===== src/rtl/gc_conf_pkg.sv =====
// Shared definitions for the Global Controller configuration sequencer.
package gc_conf_pkg;

  // Target select codes on the shared conf bus
  localparam logic [2:0] SEL_IDLE   = 3'b000;
  localparam logic [2:0] SEL_STRIDE = 3'b011;

  // Error codes reported on err_code while error=1
  localparam logic [1:0] ERR_BAD_COUNT     = 2'b00;
  localparam logic [1:0] ERR_ALREADY_ACKED = 2'b01;
  localparam logic [1:0] ERR_EARLY_ACK     = 2'b10;
  localparam logic [1:0] ERR_ACK_TIMEOUT   = 2'b11;

  typedef enum logic [2:0] {
    ST_IDLE,
    ST_HDR_SEL,
    ST_HDR_CNT,
    ST_SEND,
    ST_WAIT_ACK,
    ST_DONE,
    ST_ERR
  } conf_state_e;

endpackage


===== src/rtl/gc_conf_ack_timer.sv =====
// Saturating WAIT_ACK cycle timer. expired_o is registered one cycle early so it
// is high in the cycle whose closing edge takes the count to ACK_TIMEOUT.
module gc_conf_ack_timer #(
  parameter int unsigned ACK_TIMEOUT = 15
) (
  input  logic conf_clk,
  input  logic reset,
  input  logic clear_i,
  input  logic enable_i,
  output logic expired_o
);

  localparam int unsigned TW = $clog2(ACK_TIMEOUT + 1);

  logic [TW-1:0] count_q, count_d;
  logic          expired_q, expired_d;

  // Next count: clear wins, otherwise count up to ACK_TIMEOUT and hold
  always_comb begin
    count_d   = count_q;
    expired_d = expired_q;
    if (clear_i) begin
      count_d   = '0;
      expired_d = 1'b0;
    end else if (enable_i) begin
      if (count_q != TW'(ACK_TIMEOUT)) count_d = count_q + TW'(1);
      if (count_q == TW'(ACK_TIMEOUT - 2)) expired_d = 1'b1;
    end
  end

  // Timer registers
  always_ff @(posedge conf_clk or posedge reset) begin
    if (reset) begin
      count_q   <= '0;
      expired_q <= 1'b0;
    end else begin
      count_q   <= count_d;
      expired_q <= expired_d;
    end
  end

  assign expired_o = expired_q;

endmodule


===== src/rtl/gc_conf_sequencer.sv =====
// Configuration master: parses a header-framed word stream and issues each
// target's payload on conf_bus/sel, one word per cycle, then waits for its ack.
module gc_conf_sequencer
  import gc_conf_pkg::*;
#(
  parameter int unsigned CONF_WIDTH   = 8,
  parameter int unsigned SELECT_WIDTH = 3,
  parameter int unsigned ACK_TIMEOUT  = 15
) (
  input  logic                         conf_clk,
  input  logic                         reset,
  input  logic                         start,
  input  logic [CONF_WIDTH-1:0]        src_data,
  input  logic                         src_valid,
  output logic                         src_ready,
  output logic [CONF_WIDTH-1:0]        conf_bus,
  output logic [SELECT_WIDTH-1:0]      sel,
  input  logic [(2**SELECT_WIDTH)-1:0] conf_ack_bus,
  output logic                         busy,
  output logic                         done,
  output logic                         error,
  output logic [1:0]                   err_code
);

  conf_state_e             state_q, state_d;
  logic [SELECT_WIDTH-1:0] target_q, target_d;
  logic [CONF_WIDTH-1:0]   remaining_q, remaining_d;
  logic [CONF_WIDTH-1:0]   conf_bus_q, conf_bus_d;
  logic [SELECT_WIDTH-1:0] sel_q, sel_d;
  logic                    busy_q, busy_d;
  logic                    done_q, done_d;
  logic                    error_q, error_d;
  logic [1:0]              err_code_q, err_code_d;

  logic [SELECT_WIDTH-1:0] hdr_code_c;
  logic                    tgt_ack_c;
  logic                    accept_c;
  logic                    timer_clr_c;
  logic                    timer_en_c;
  logic                    timer_expired;

  assign hdr_code_c = src_data[SELECT_WIDTH-1:0];
  assign tgt_ack_c  = conf_ack_bus[target_q];

  // Ready is decoded straight from the state so a late ack blocks the word it collides with
  assign src_ready = (state_q == ST_HDR_SEL) || (state_q == ST_HDR_CNT) ||
                     ((state_q == ST_SEND) && !tgt_ack_c);
  assign accept_c  = src_valid && src_ready;

  assign timer_en_c  = (state_q == ST_WAIT_ACK);
  assign timer_clr_c = !timer_en_c;

  gc_conf_ack_timer #(
    .ACK_TIMEOUT (ACK_TIMEOUT)
  ) u_ack_timer (
    .conf_clk  (conf_clk),
    .reset     (reset),
    .clear_i   (timer_clr_c),
    .enable_i  (timer_en_c),
    .expired_o (timer_expired)
  );

  // Next-state and registered-output decode; sel drops to idle unless a word is issued
  always_comb begin
    state_d     = state_q;
    target_d    = target_q;
    remaining_d = remaining_q;
    conf_bus_d  = conf_bus_q;
    sel_d       = SELECT_WIDTH'(SEL_IDLE);
    busy_d      = busy_q;
    done_d      = done_q;
    error_d     = error_q;
    err_code_d  = err_code_q;

    case (state_q)
      ST_IDLE, ST_ERR: begin
        if (start) begin
          state_d    = ST_HDR_SEL;
          busy_d     = 1'b1;
          done_d     = 1'b0;
          error_d    = 1'b0;
          err_code_d = 2'b00;
        end
      end
      ST_HDR_SEL: begin
        if (accept_c) begin
          if (hdr_code_c == SELECT_WIDTH'(SEL_IDLE)) begin
            state_d = ST_DONE;
            busy_d  = 1'b0;
            done_d  = 1'b1;
          end else begin
            target_d = hdr_code_c;
            if (conf_ack_bus[hdr_code_c]) begin
              state_d    = ST_ERR;
              busy_d     = 1'b0;
              error_d    = 1'b1;
              err_code_d = ERR_ALREADY_ACKED;
            end else begin
              state_d = ST_HDR_CNT;
            end
          end
        end
      end
      ST_HDR_CNT: begin
        if (accept_c) begin
          if (src_data == '0) begin
            state_d    = ST_ERR;
            busy_d     = 1'b0;
            error_d    = 1'b1;
            err_code_d = ERR_BAD_COUNT;
          end else begin
            remaining_d = src_data;
            state_d     = ST_SEND;
          end
        end
      end
      ST_SEND: begin
        if (tgt_ack_c) begin
          state_d    = ST_ERR;
          busy_d     = 1'b0;
          error_d    = 1'b1;
          err_code_d = ERR_EARLY_ACK;
        end else if (accept_c) begin
          conf_bus_d  = src_data;
          sel_d       = target_q;
          remaining_d = remaining_q - CONF_WIDTH'(1);
          if (remaining_q == CONF_WIDTH'(1)) state_d = ST_WAIT_ACK;
        end
      end
      ST_WAIT_ACK: begin
        if (tgt_ack_c) begin
          state_d = ST_HDR_SEL;
        end else if (timer_expired) begin
          state_d    = ST_ERR;
          busy_d     = 1'b0;
          error_d    = 1'b1;
          err_code_d = ERR_ACK_TIMEOUT;
        end
      end
      ST_DONE: begin
        state_d = ST_IDLE;
      end
      default: begin
        state_d = ST_IDLE;
      end
    endcase
  end

  // State and output registers; reset drops the bus word immediately
  always_ff @(posedge conf_clk or posedge reset) begin
    if (reset) begin
      state_q     <= ST_IDLE;
      target_q    <= '0;
      remaining_q <= '0;
      conf_bus_q  <= '0;
      sel_q       <= '0;
      busy_q      <= 1'b0;
      done_q      <= 1'b0;
      error_q     <= 1'b0;
      err_code_q  <= 2'b00;
    end else begin
      state_q     <= state_d;
      target_q    <= target_d;
      remaining_q <= remaining_d;
      conf_bus_q  <= conf_bus_d;
      sel_q       <= sel_d;
      busy_q      <= busy_d;
      done_q      <= done_d;
      error_q     <= error_d;
      err_code_q  <= err_code_d;
    end
  end

  assign conf_bus = conf_bus_q;
  assign sel      = sel_q;
  assign busy     = busy_q;
  assign done     = done_q;
  assign error    = error_q;
  assign err_code = err_code_q;

endmodule


===== config.mk =====
export PLATFORM = asap7
export DESIGN_NAME = gc_conf_sequencer
export DESIGN_NICKNAME = d
export VERILOG_FILES = /design/src/rtl/gc_conf_pkg.sv /design/src/rtl/gc_conf_ack_timer.sv /design/src/rtl/gc_conf_sequencer.sv
export SDC_FILE = /design/constraint.sdc
export NUM_CORES = 1
export LEC_CHECK = 0
export BUFFER_PORTS_ARGS = -buffer_cell BUFx2_ASAP7_75t_R
export CAP_MARGIN = 25
export CORE_ASPECT_RATIO = 1.1
export CORE_MARGIN = 1
export CORE_UTILIZATION = 48
export CORNER = BC
export CTS_CLUSTER_SIZE = 25
export DETAILED_ROUTE_END_ITERATION = 8
export PLACE_DENSITY = 0.69
export SLEW_MARGIN = 10
export SYNTH_ARGS = -nofsm -noshare
export SYNTH_HDL_FRONTEND = slang
export SYNTH_HIERARCHICAL = 1
export SYNTH_MINIMUM_KEEP_SIZE = 0
export SYNTH_SLANG_ARGS = --single-unit

===== constraint.sdc =====
# times in ps, capacitances in fF
create_clock -name conf_clk -period 225 [get_ports conf_clk]
set_clock_uncertainty 5 [all_clocks]
set_input_delay 22.5 -clock conf_clk [delete_from_list [all_inputs] [get_ports conf_clk]]
set_output_delay 22.5 -clock conf_clk [all_outputs]
set_load 1 [all_outputs]

==> results of run 1 <==
[where the power goes]
part           internal [mW]  switching (mW)
logic                  0.519           0.472
registers              0.360          0.0723
clock network         0.0665          0.0874
[cell usage after synthesis, types with 2 or more instances]
| cell type | number |
|---|---|
| AND2x2 | 8 |
| AND3x1 | 19 |
| AND4x1 | 4 |
| AO21x1 | 24 |
| AO22x1 | 4 |
| AO32x1 | 2 |
| AOI211x1 | 3 |
| AOI21x1 | 13 |
| AOI22x1 | 2 |
| BUFx2 | 11 |
| DFFASRHQNx1 | 35 |
| INVx1 | 44 |
| NAND2x1 | 16 |
| NOR2x1 | 6 |
| OA211x2 | 11 |
| OA21x2 | 23 |
| OAI21x1 | 4 |
| OAI22x1 | 3 |
| OR2x2 | 2 |
| OR3x1 | 12 |
| OR3x2 | 2 |
| OR5x1 | 2 |
| TIEHIx1 | 2 |
[kinds of logic (layout without fill, tap and decap cells)]
group	count (synthesis)	count (layout)	synth area share (%)
DFF	35	35	39.9
and+or+nand+nor	75	75	20.6
AOI/OAI and AO/OA	90	91	29.7
other	2	35	0.263
buffers and inverters	60	123	9.64
[tightest hold or removal path, cell delays in order]
cell and delay, ps:
BUFx2 18, OAI21x1 12, OAI22x1 7
[state kept, by name, indices dropped and copies added, names as in the netlist]
name and flops:
u_ack_timer/expired_o 1, sel 3, busy 1, state_q 3, remaining_q 8, error 1
done 1, target_q 3, conf_bus 8, err_code 2, u_ack_timer/count_q 4
[per-layer routing]
| metal | routed length [um] | GRT usage, % | vias to the layer above |
|---|---|---|---|
| M6 | 0 | 0 | 0 |
| M1 | - | - | 1055 |
| M4 | 57 | 2.29 | 28 |
| M7 | 0 | 0 | - |
| M2 | 248 | 17.2 | 1464 |
| M5 | 25 | 2.80 | 0 |
| M3 | 343 | 17.2 | 146 |
[layout make-up]
class / count / area (sq um) / area share (%)
well taps: 64 / 1.87 / 4.43
multi-input cells: 166 / 17.1 / 40.5
clock buffers: 6 / 0.598 / 1.42
flip-flops and latches: 35 / 13.3 / 31.5
tie cells: 35 / 1.53 / 3.63
inverters: 46 / 2.06 / 4.88
clock inverters: 2 / 0.175 / 0.415
repair buffers: 69 / 5.60 / 13.3
[worst paths after layout]
check	slack (ps)	cells after the start	startpoint	to
max	-25	8	target_q[1]	src_ready
min	3	3	src_valid	remaining_q[1]
max reg2reg	-15	11	target_q[1]	state_q[1]
min reg2reg	34	1	err_code[1]	err_code[1]
max in group asynchronous	183	4	reset	target_q[1]
min in group asynchronous	3	4	reset	u_ack_timer/count_q[1]
[timing repair]
action,in CTS,in global routing
endpoints found under the hold margin,16,0
gates resized for setup,5,1
setup buffers,4,1
hold buffers,9,0
cloned,1,0
setup endpoints to repair,14,14
pin swaps,4,4
[metrics by stage]
stage                     cells  hold WS, ps
final                       423         2.77
after global placement      400         27.7
after floorplan             295         15.3
after CTS                   422         1.30
after global routing        423        0.399
after detailed placement    400         27.6
==> flow_summary.json, run 1 <==
{
  "ys_ff_latch": 35,
  "place_ws_ps": -2.65,
  "crit_slowest_cell": "DFFASRHQNx1",
  "num_vias": 2693,
  "final.min_clock_period_ps": 250,
  "critical_path_class": "flip-flop to output port",
  "final_nets": 378,
  "ys.flop_type": "DFFASRHQNx1",
  "first_iter_violations": 75,
  "power.density_nw_per_um2": 37400,
  "place_area_sq_um": 39.8,
  "port-buffer-count": 36,
  "track_usage_pct": 8.12,
  "async_flop_share_pct": 100,
  "status": "complete, but fails checks",
  "layout-drive-gt1-share_pct": 36.2,
  "die_y_um": 10.7,
  "tightest_slew_ps": 72.2,
  "area_delta_synth_final_pct": 26.6,
  "h-tree-depth": 2,
  "dieArea_sq_um": 107,
  "drv_cap": 0,
  "clock_latency_ps": 39,
  "synth.area.top_cells": "DFFASRHQNx1 (40%), OA21x2 (7.1%), AO21x1 (6.3%), INVx1 (5.8%), AND3x1 (5.0%)",
  "design.core.area_sq_um": 68.1,
  "path_cells": "BUFx6f, NAND2x1, OA211x2, OR3x2, BUFx6f, AO21x1, OA21x2, BUFx3",
  "critPathArrivalTime_ps": 223,
  "path_common_cell": "BUFx6f",
  "p_leak_nw": 21.0,
  "fill_cells": 389,
  "setup_ws_ps": -25.1,
  "clkTransAtPathRegs_ps": 27,
  "cts_buffers": 5,
  "synth_cells": 262,
  "worstPathMaxFanout": 8,
  "antenna_cells": 0,
  "synth_area_per_cell_sq_um": 0.127,
  "hold_viol": 0,
  "final_common_cell": "BUFx2",
  "yosys_warnings": 33,
  "critical_path.max_stage_delay_ps": 49,
  "violations": "negative setup slack",
  "crit_family": "compound AO/OA/AOI/OAI gates",
  "peakVddDrop_mv": 7.61,
  "synth_top_area_cell": "DFFASRHQNx1",
  "syn-cell-area_sq_um": 33.3,
  "final_cell_area_sq_um": 42.2,
  "ant_nets": 0,
  "grt_pass1_vias": 2565,
  "setup_violations": 9,
  "cts.sinks": 35,
  "grt_pass1_wl_um": 1120,
  "drv_slew": 0,
  "utilization_pct": 61.9,
  "cp_num_buf_inv": 3,
  "ios": 37,
  "clockRootBuffer": "BUFx2",
  "worstHoldPathType": "primary input to flip-flop",
  "rsz0062_at_grt": "true",
  "grt_overflow": 0,
  "final_cell_mix": "BUFx2 (49), INVx1 (44), DFFASRHQNx1 (35), TIEHIx1 (35)",
  "relSlewSlack_pct": 77.4,
  "num_rows": 32,
  "start_util_pct": 48.9,
  "drc": 0,
  "worst_setup_path_end_kind": "output port",
  "first_pass_iters": 6,
  "synth.distinct_cells": 33,
  "tritoncts": "done",
  "grt_max_degree": 31,
  "die_w_um": 9.94,
  "routedWlPerCell_um": 1.60,
  "synth.top_cell.area_share_pct": 39.9,
  "critPathLaunchType": "flip-flop",
  "final.setup.tns_ps": -117,
  "finalPower_mw": 1.58,
  "max_freq_mhz": 4000,
  "wl_um": 675,
  "place_hpwl_um": 507,
  "gp_congestion": 0.560,
  "vias_per_cell": 6.37,
  "clockBufferDepth": 2,
  "yosysSeqAreaShare_pct": 39.9,
  "crit_required_ps": 198,
  "fin_crit_sh_pct": 111
}
Note: power is estimated with default switching activity, not from simulation.
==> inputs of run 2 (changes only) <==
Settings changed: ABC_AREA set to 1, PLACE_DENSITY 0.69 to 0.68.
==> run 2 against run 1 <==
  * Largest power group unchanged
  * Die area up 11%
  * Final cell count grew 12%
  * Final area rose by 10%
  * Worst hold slack got worse by 0.71 ps
  * The run still ends with negative setup slack unresolved
  * Global-route usage shrank 0.52 points
  * Register-to-register slack better by 24 ps
  * Flip-flop and latch count is the same
  * Sequential power decreased by 12%
  * Combinational power is 4% higher
  * Routed wire length is 2.4% higher
==> flow_summary.json, run 2 <==
{
  "first_pass_iters": 4,
  "cp_num_buf_inv": 4,
  "synth_top_area_cell": "DFFASRHQNx1",
  "clockRootBuffer": "BUFx2",
  "worst_setup_path_end_kind": "output port",
  "ios": 37,
  "highest_layer": "M5",
  "drt-m2-wl_um": 267,
  "power.density_nw_per_um2": 33200,
  "cp.depth": 9,
  "rsz0062_at_grt": "true",
  "routedWlPerCell_um": 1.46,
  "synth.top_cell.area_share_pct": 35.1,
  "die_w_um": 10.5,
  "path_cells": "BUFx6f, INVx6, NOR2x1, OAI21x1, NOR2x2, OAI21x1, INVx3, OR3x1, BUFx3",
  "design.core.area_sq_um": 77.3,
  "final_cell_mix": "INVx1 (47), BUFx2 (47), NAND2x1 (44)",
  "relSlewSlack_pct": 78.1,
  "cts.sinks": 35,
  "synth_cells": 308,
  "p_leak_nw": 23.8,
  "endpoint": "src_ready",
  "synth_area_per_cell_sq_um": 0.123,
  "grt_overflow": 0,
  "cts_buffers": 5,
  "place_ws_ps": 13.4,
  "num_vias": 2731,
  "drc": 0,
  "place_hpwl_um": 551,
  "grt_pass1_vias": 2670,
  "synth.distinct_cells": 29,
  "rrSetupSlack_ps": 10,
  "worstPathMaxFanout": 6,
  "num_rows": 34,
  "wl_m3_um": 366,
  "crit_slowest_cell": "DFFASRHQNx1",
  "first_iter_violations": 29,
  "yosys_warnings": 33,
  "hold_viol": 0,
  "finalPower_mw": 1.54,
  "dieArea_sq_um": 118,
  "crit_required_ps": 198,
  "yosys.cell_count.top_type": "INVx1",
  "yosysSeqAreaShare_pct": 35.1,
  "port-buffer-count": 36,
  "tritoncts": "done",
  "grt_pass1_wl_um": 1170,
  "h-tree-depth": 2,
  "ys_ff_latch": 35,
  "syn-cell-area_sq_um": 37.9,
  "fin_crit_sh_pct": 102,
  "antenna_cells": 0,
  "violations": "negative setup slack",
  "holdWs_ps": 2.06,
  "tightest_slew_ps": 70.1,
  "layout-drive-gt1-share_pct": 29.6,
  "gp_congestion": 0.548,
  "m4_length_um": 37,
  "reg2reg_from": "target_q[1]",
  "vias_per_cell": 5.76,
  "worstHoldPathType": "primary input to async pin",
  "utilization_pct": 60.0,
  "critPathArrivalTime_ps": 203,
  "clock_latency_ps": 40,
  "wl_um": 691,
  "drv_slew": 0,
  "async_flop_share_pct": 100,
  "clkTransAtPathRegs_ps": 28,
  "synth.area.top_cells": "DFFASRHQNx1 (35%), OAI21x1 (10%), NAND2x1 (10%), NOR2x1 (7.4%), AO21x1 (5.8%)",
  "synth_common_cells": "INVx1 (47), NAND2x1 (44), DFFASRHQNx1 (35)",
  "die_y_um": 11.3,
  "area_delta_synth_final_pct": 22.5,
  "r2r-end": "error",
  "peakVddDrop_mv": 7.02,
  "clockBufferDepth": 2,
  "reg2reg_depth": 12,
  "critPathLaunchType": "flip-flop",
  "status": "complete, but fails checks",
  "grt_max_degree": 31,
  "ant_nets": 0,
  "startpoint": "target_q[1]",
  "setup_ws_ps": -5.47,
  "final_nets": 425,
  "ys.flop_type": "DFFASRHQNx1",
  "critical_path_class": "flip-flop to output port",
  "track_usage_pct": 7.60,
  "critical_path.max_stage_delay_ps": 46,
  "final.min_clock_period_ps": 230,
  "drv_cap": 0,
  "setup_violations": 1,
  "max_freq_mhz": 4340,
  "crit_family": "buffers and inverters",
  "start_util_pct": 48.9,
  "path_common_cell": "OAI21x1"
}
-- run 2: cell count changes after synthesis, sizes merged, moves of 9 or more --
cell	change
NAND2	+31
OR3	-13
INV	+9
OA21	-15
OAI21	+30
OA211	-11
NOR2	+34
-- run 2: cell families after synthesis --
kind of cell / count (synthesis) / synth area share, %
AOI/OAI and AO/OA: 80 / 22.7
xor gates and xnor gates: 3 / 1.27
buffers and inverters: 64 / 9.24
DFF: 35 / 35.1
other: 2 / 0.231
and+or+nand+nor: 124 / 31.5
-- run 2: tightest hold or removal path: stages --
cell	delay, ps
BUFx2	10
BUFx2	13
BUFx2	13
INVx1	14
-- run 2: worst min path at each step --
stage / to / cells past startpoint / start
after floorplan: u_ack_timer/count_q[0] / 1 / reset
after global placement: u_ack_timer/count_q[3] / 2 / reset
after detailed placement: u_ack_timer/count_q[3] / 2 / reset
after CTS: conf_bus[7] / 3 / src_data[7]
after global routing: target_q[1] / 2 / src_data[1]
final: u_ack_timer/count_q[3] / 4 / reset
-- run 2: layer usage --
metal,track usage (%),vias up
M1,-,1122
M2,16.1,1482
M3,16.8,100
M4,2.01,27
M5,1.91,0
M6,0,0
M7,0,-
-- run 2: area by class of cell --
class / count / area, sq um
Fill cell: 457 / 31.0
Multi-Input combinational cell: 207 / 21.1
Sequential cell: 35 / 13.3
Timing Repair Buffer: 66 / 5.31
Inverter: 55 / 2.62
Tap cell: 68 / 1.98
Tie cell: 35 / 1.53
Clock buffer: 5 / 0.365
Clock inverter: 3 / 0.233
-- run 2: where the power goes --
| group | total, mW | internal, mW | switching (mW) |
|---|---|---|---|
| Clock | 0.127 | 0.0380 | 0.0885 |
| Sequential | 0.380 | 0.322 | 0.0573 |
| Combinational | 1.03 | 0.449 | 0.582 |
| Total | 1.54 | 0.810 | 0.728 |
-- run 2: through the flow --
stage,cells,cell area (sq um),TNS [ps]
global placement,451,44.4,0
finish,474,46.4,-5.47
floorplan,341,39.3,0
CTS,470,45.9,-6.03
global route,474,46.4,-14.4
detailed placement,451,44.4,0
-- run 2: repair_timing --
item,4_1_cts,5_1_grt
pin swaps,3,3
endpoints found under the setup margin,1,10
gates resized for setup,1,3
hold buffers,6,1
setup buffers,5,4
endpoints found under the hold margin,9,1
gates cloned,0,0
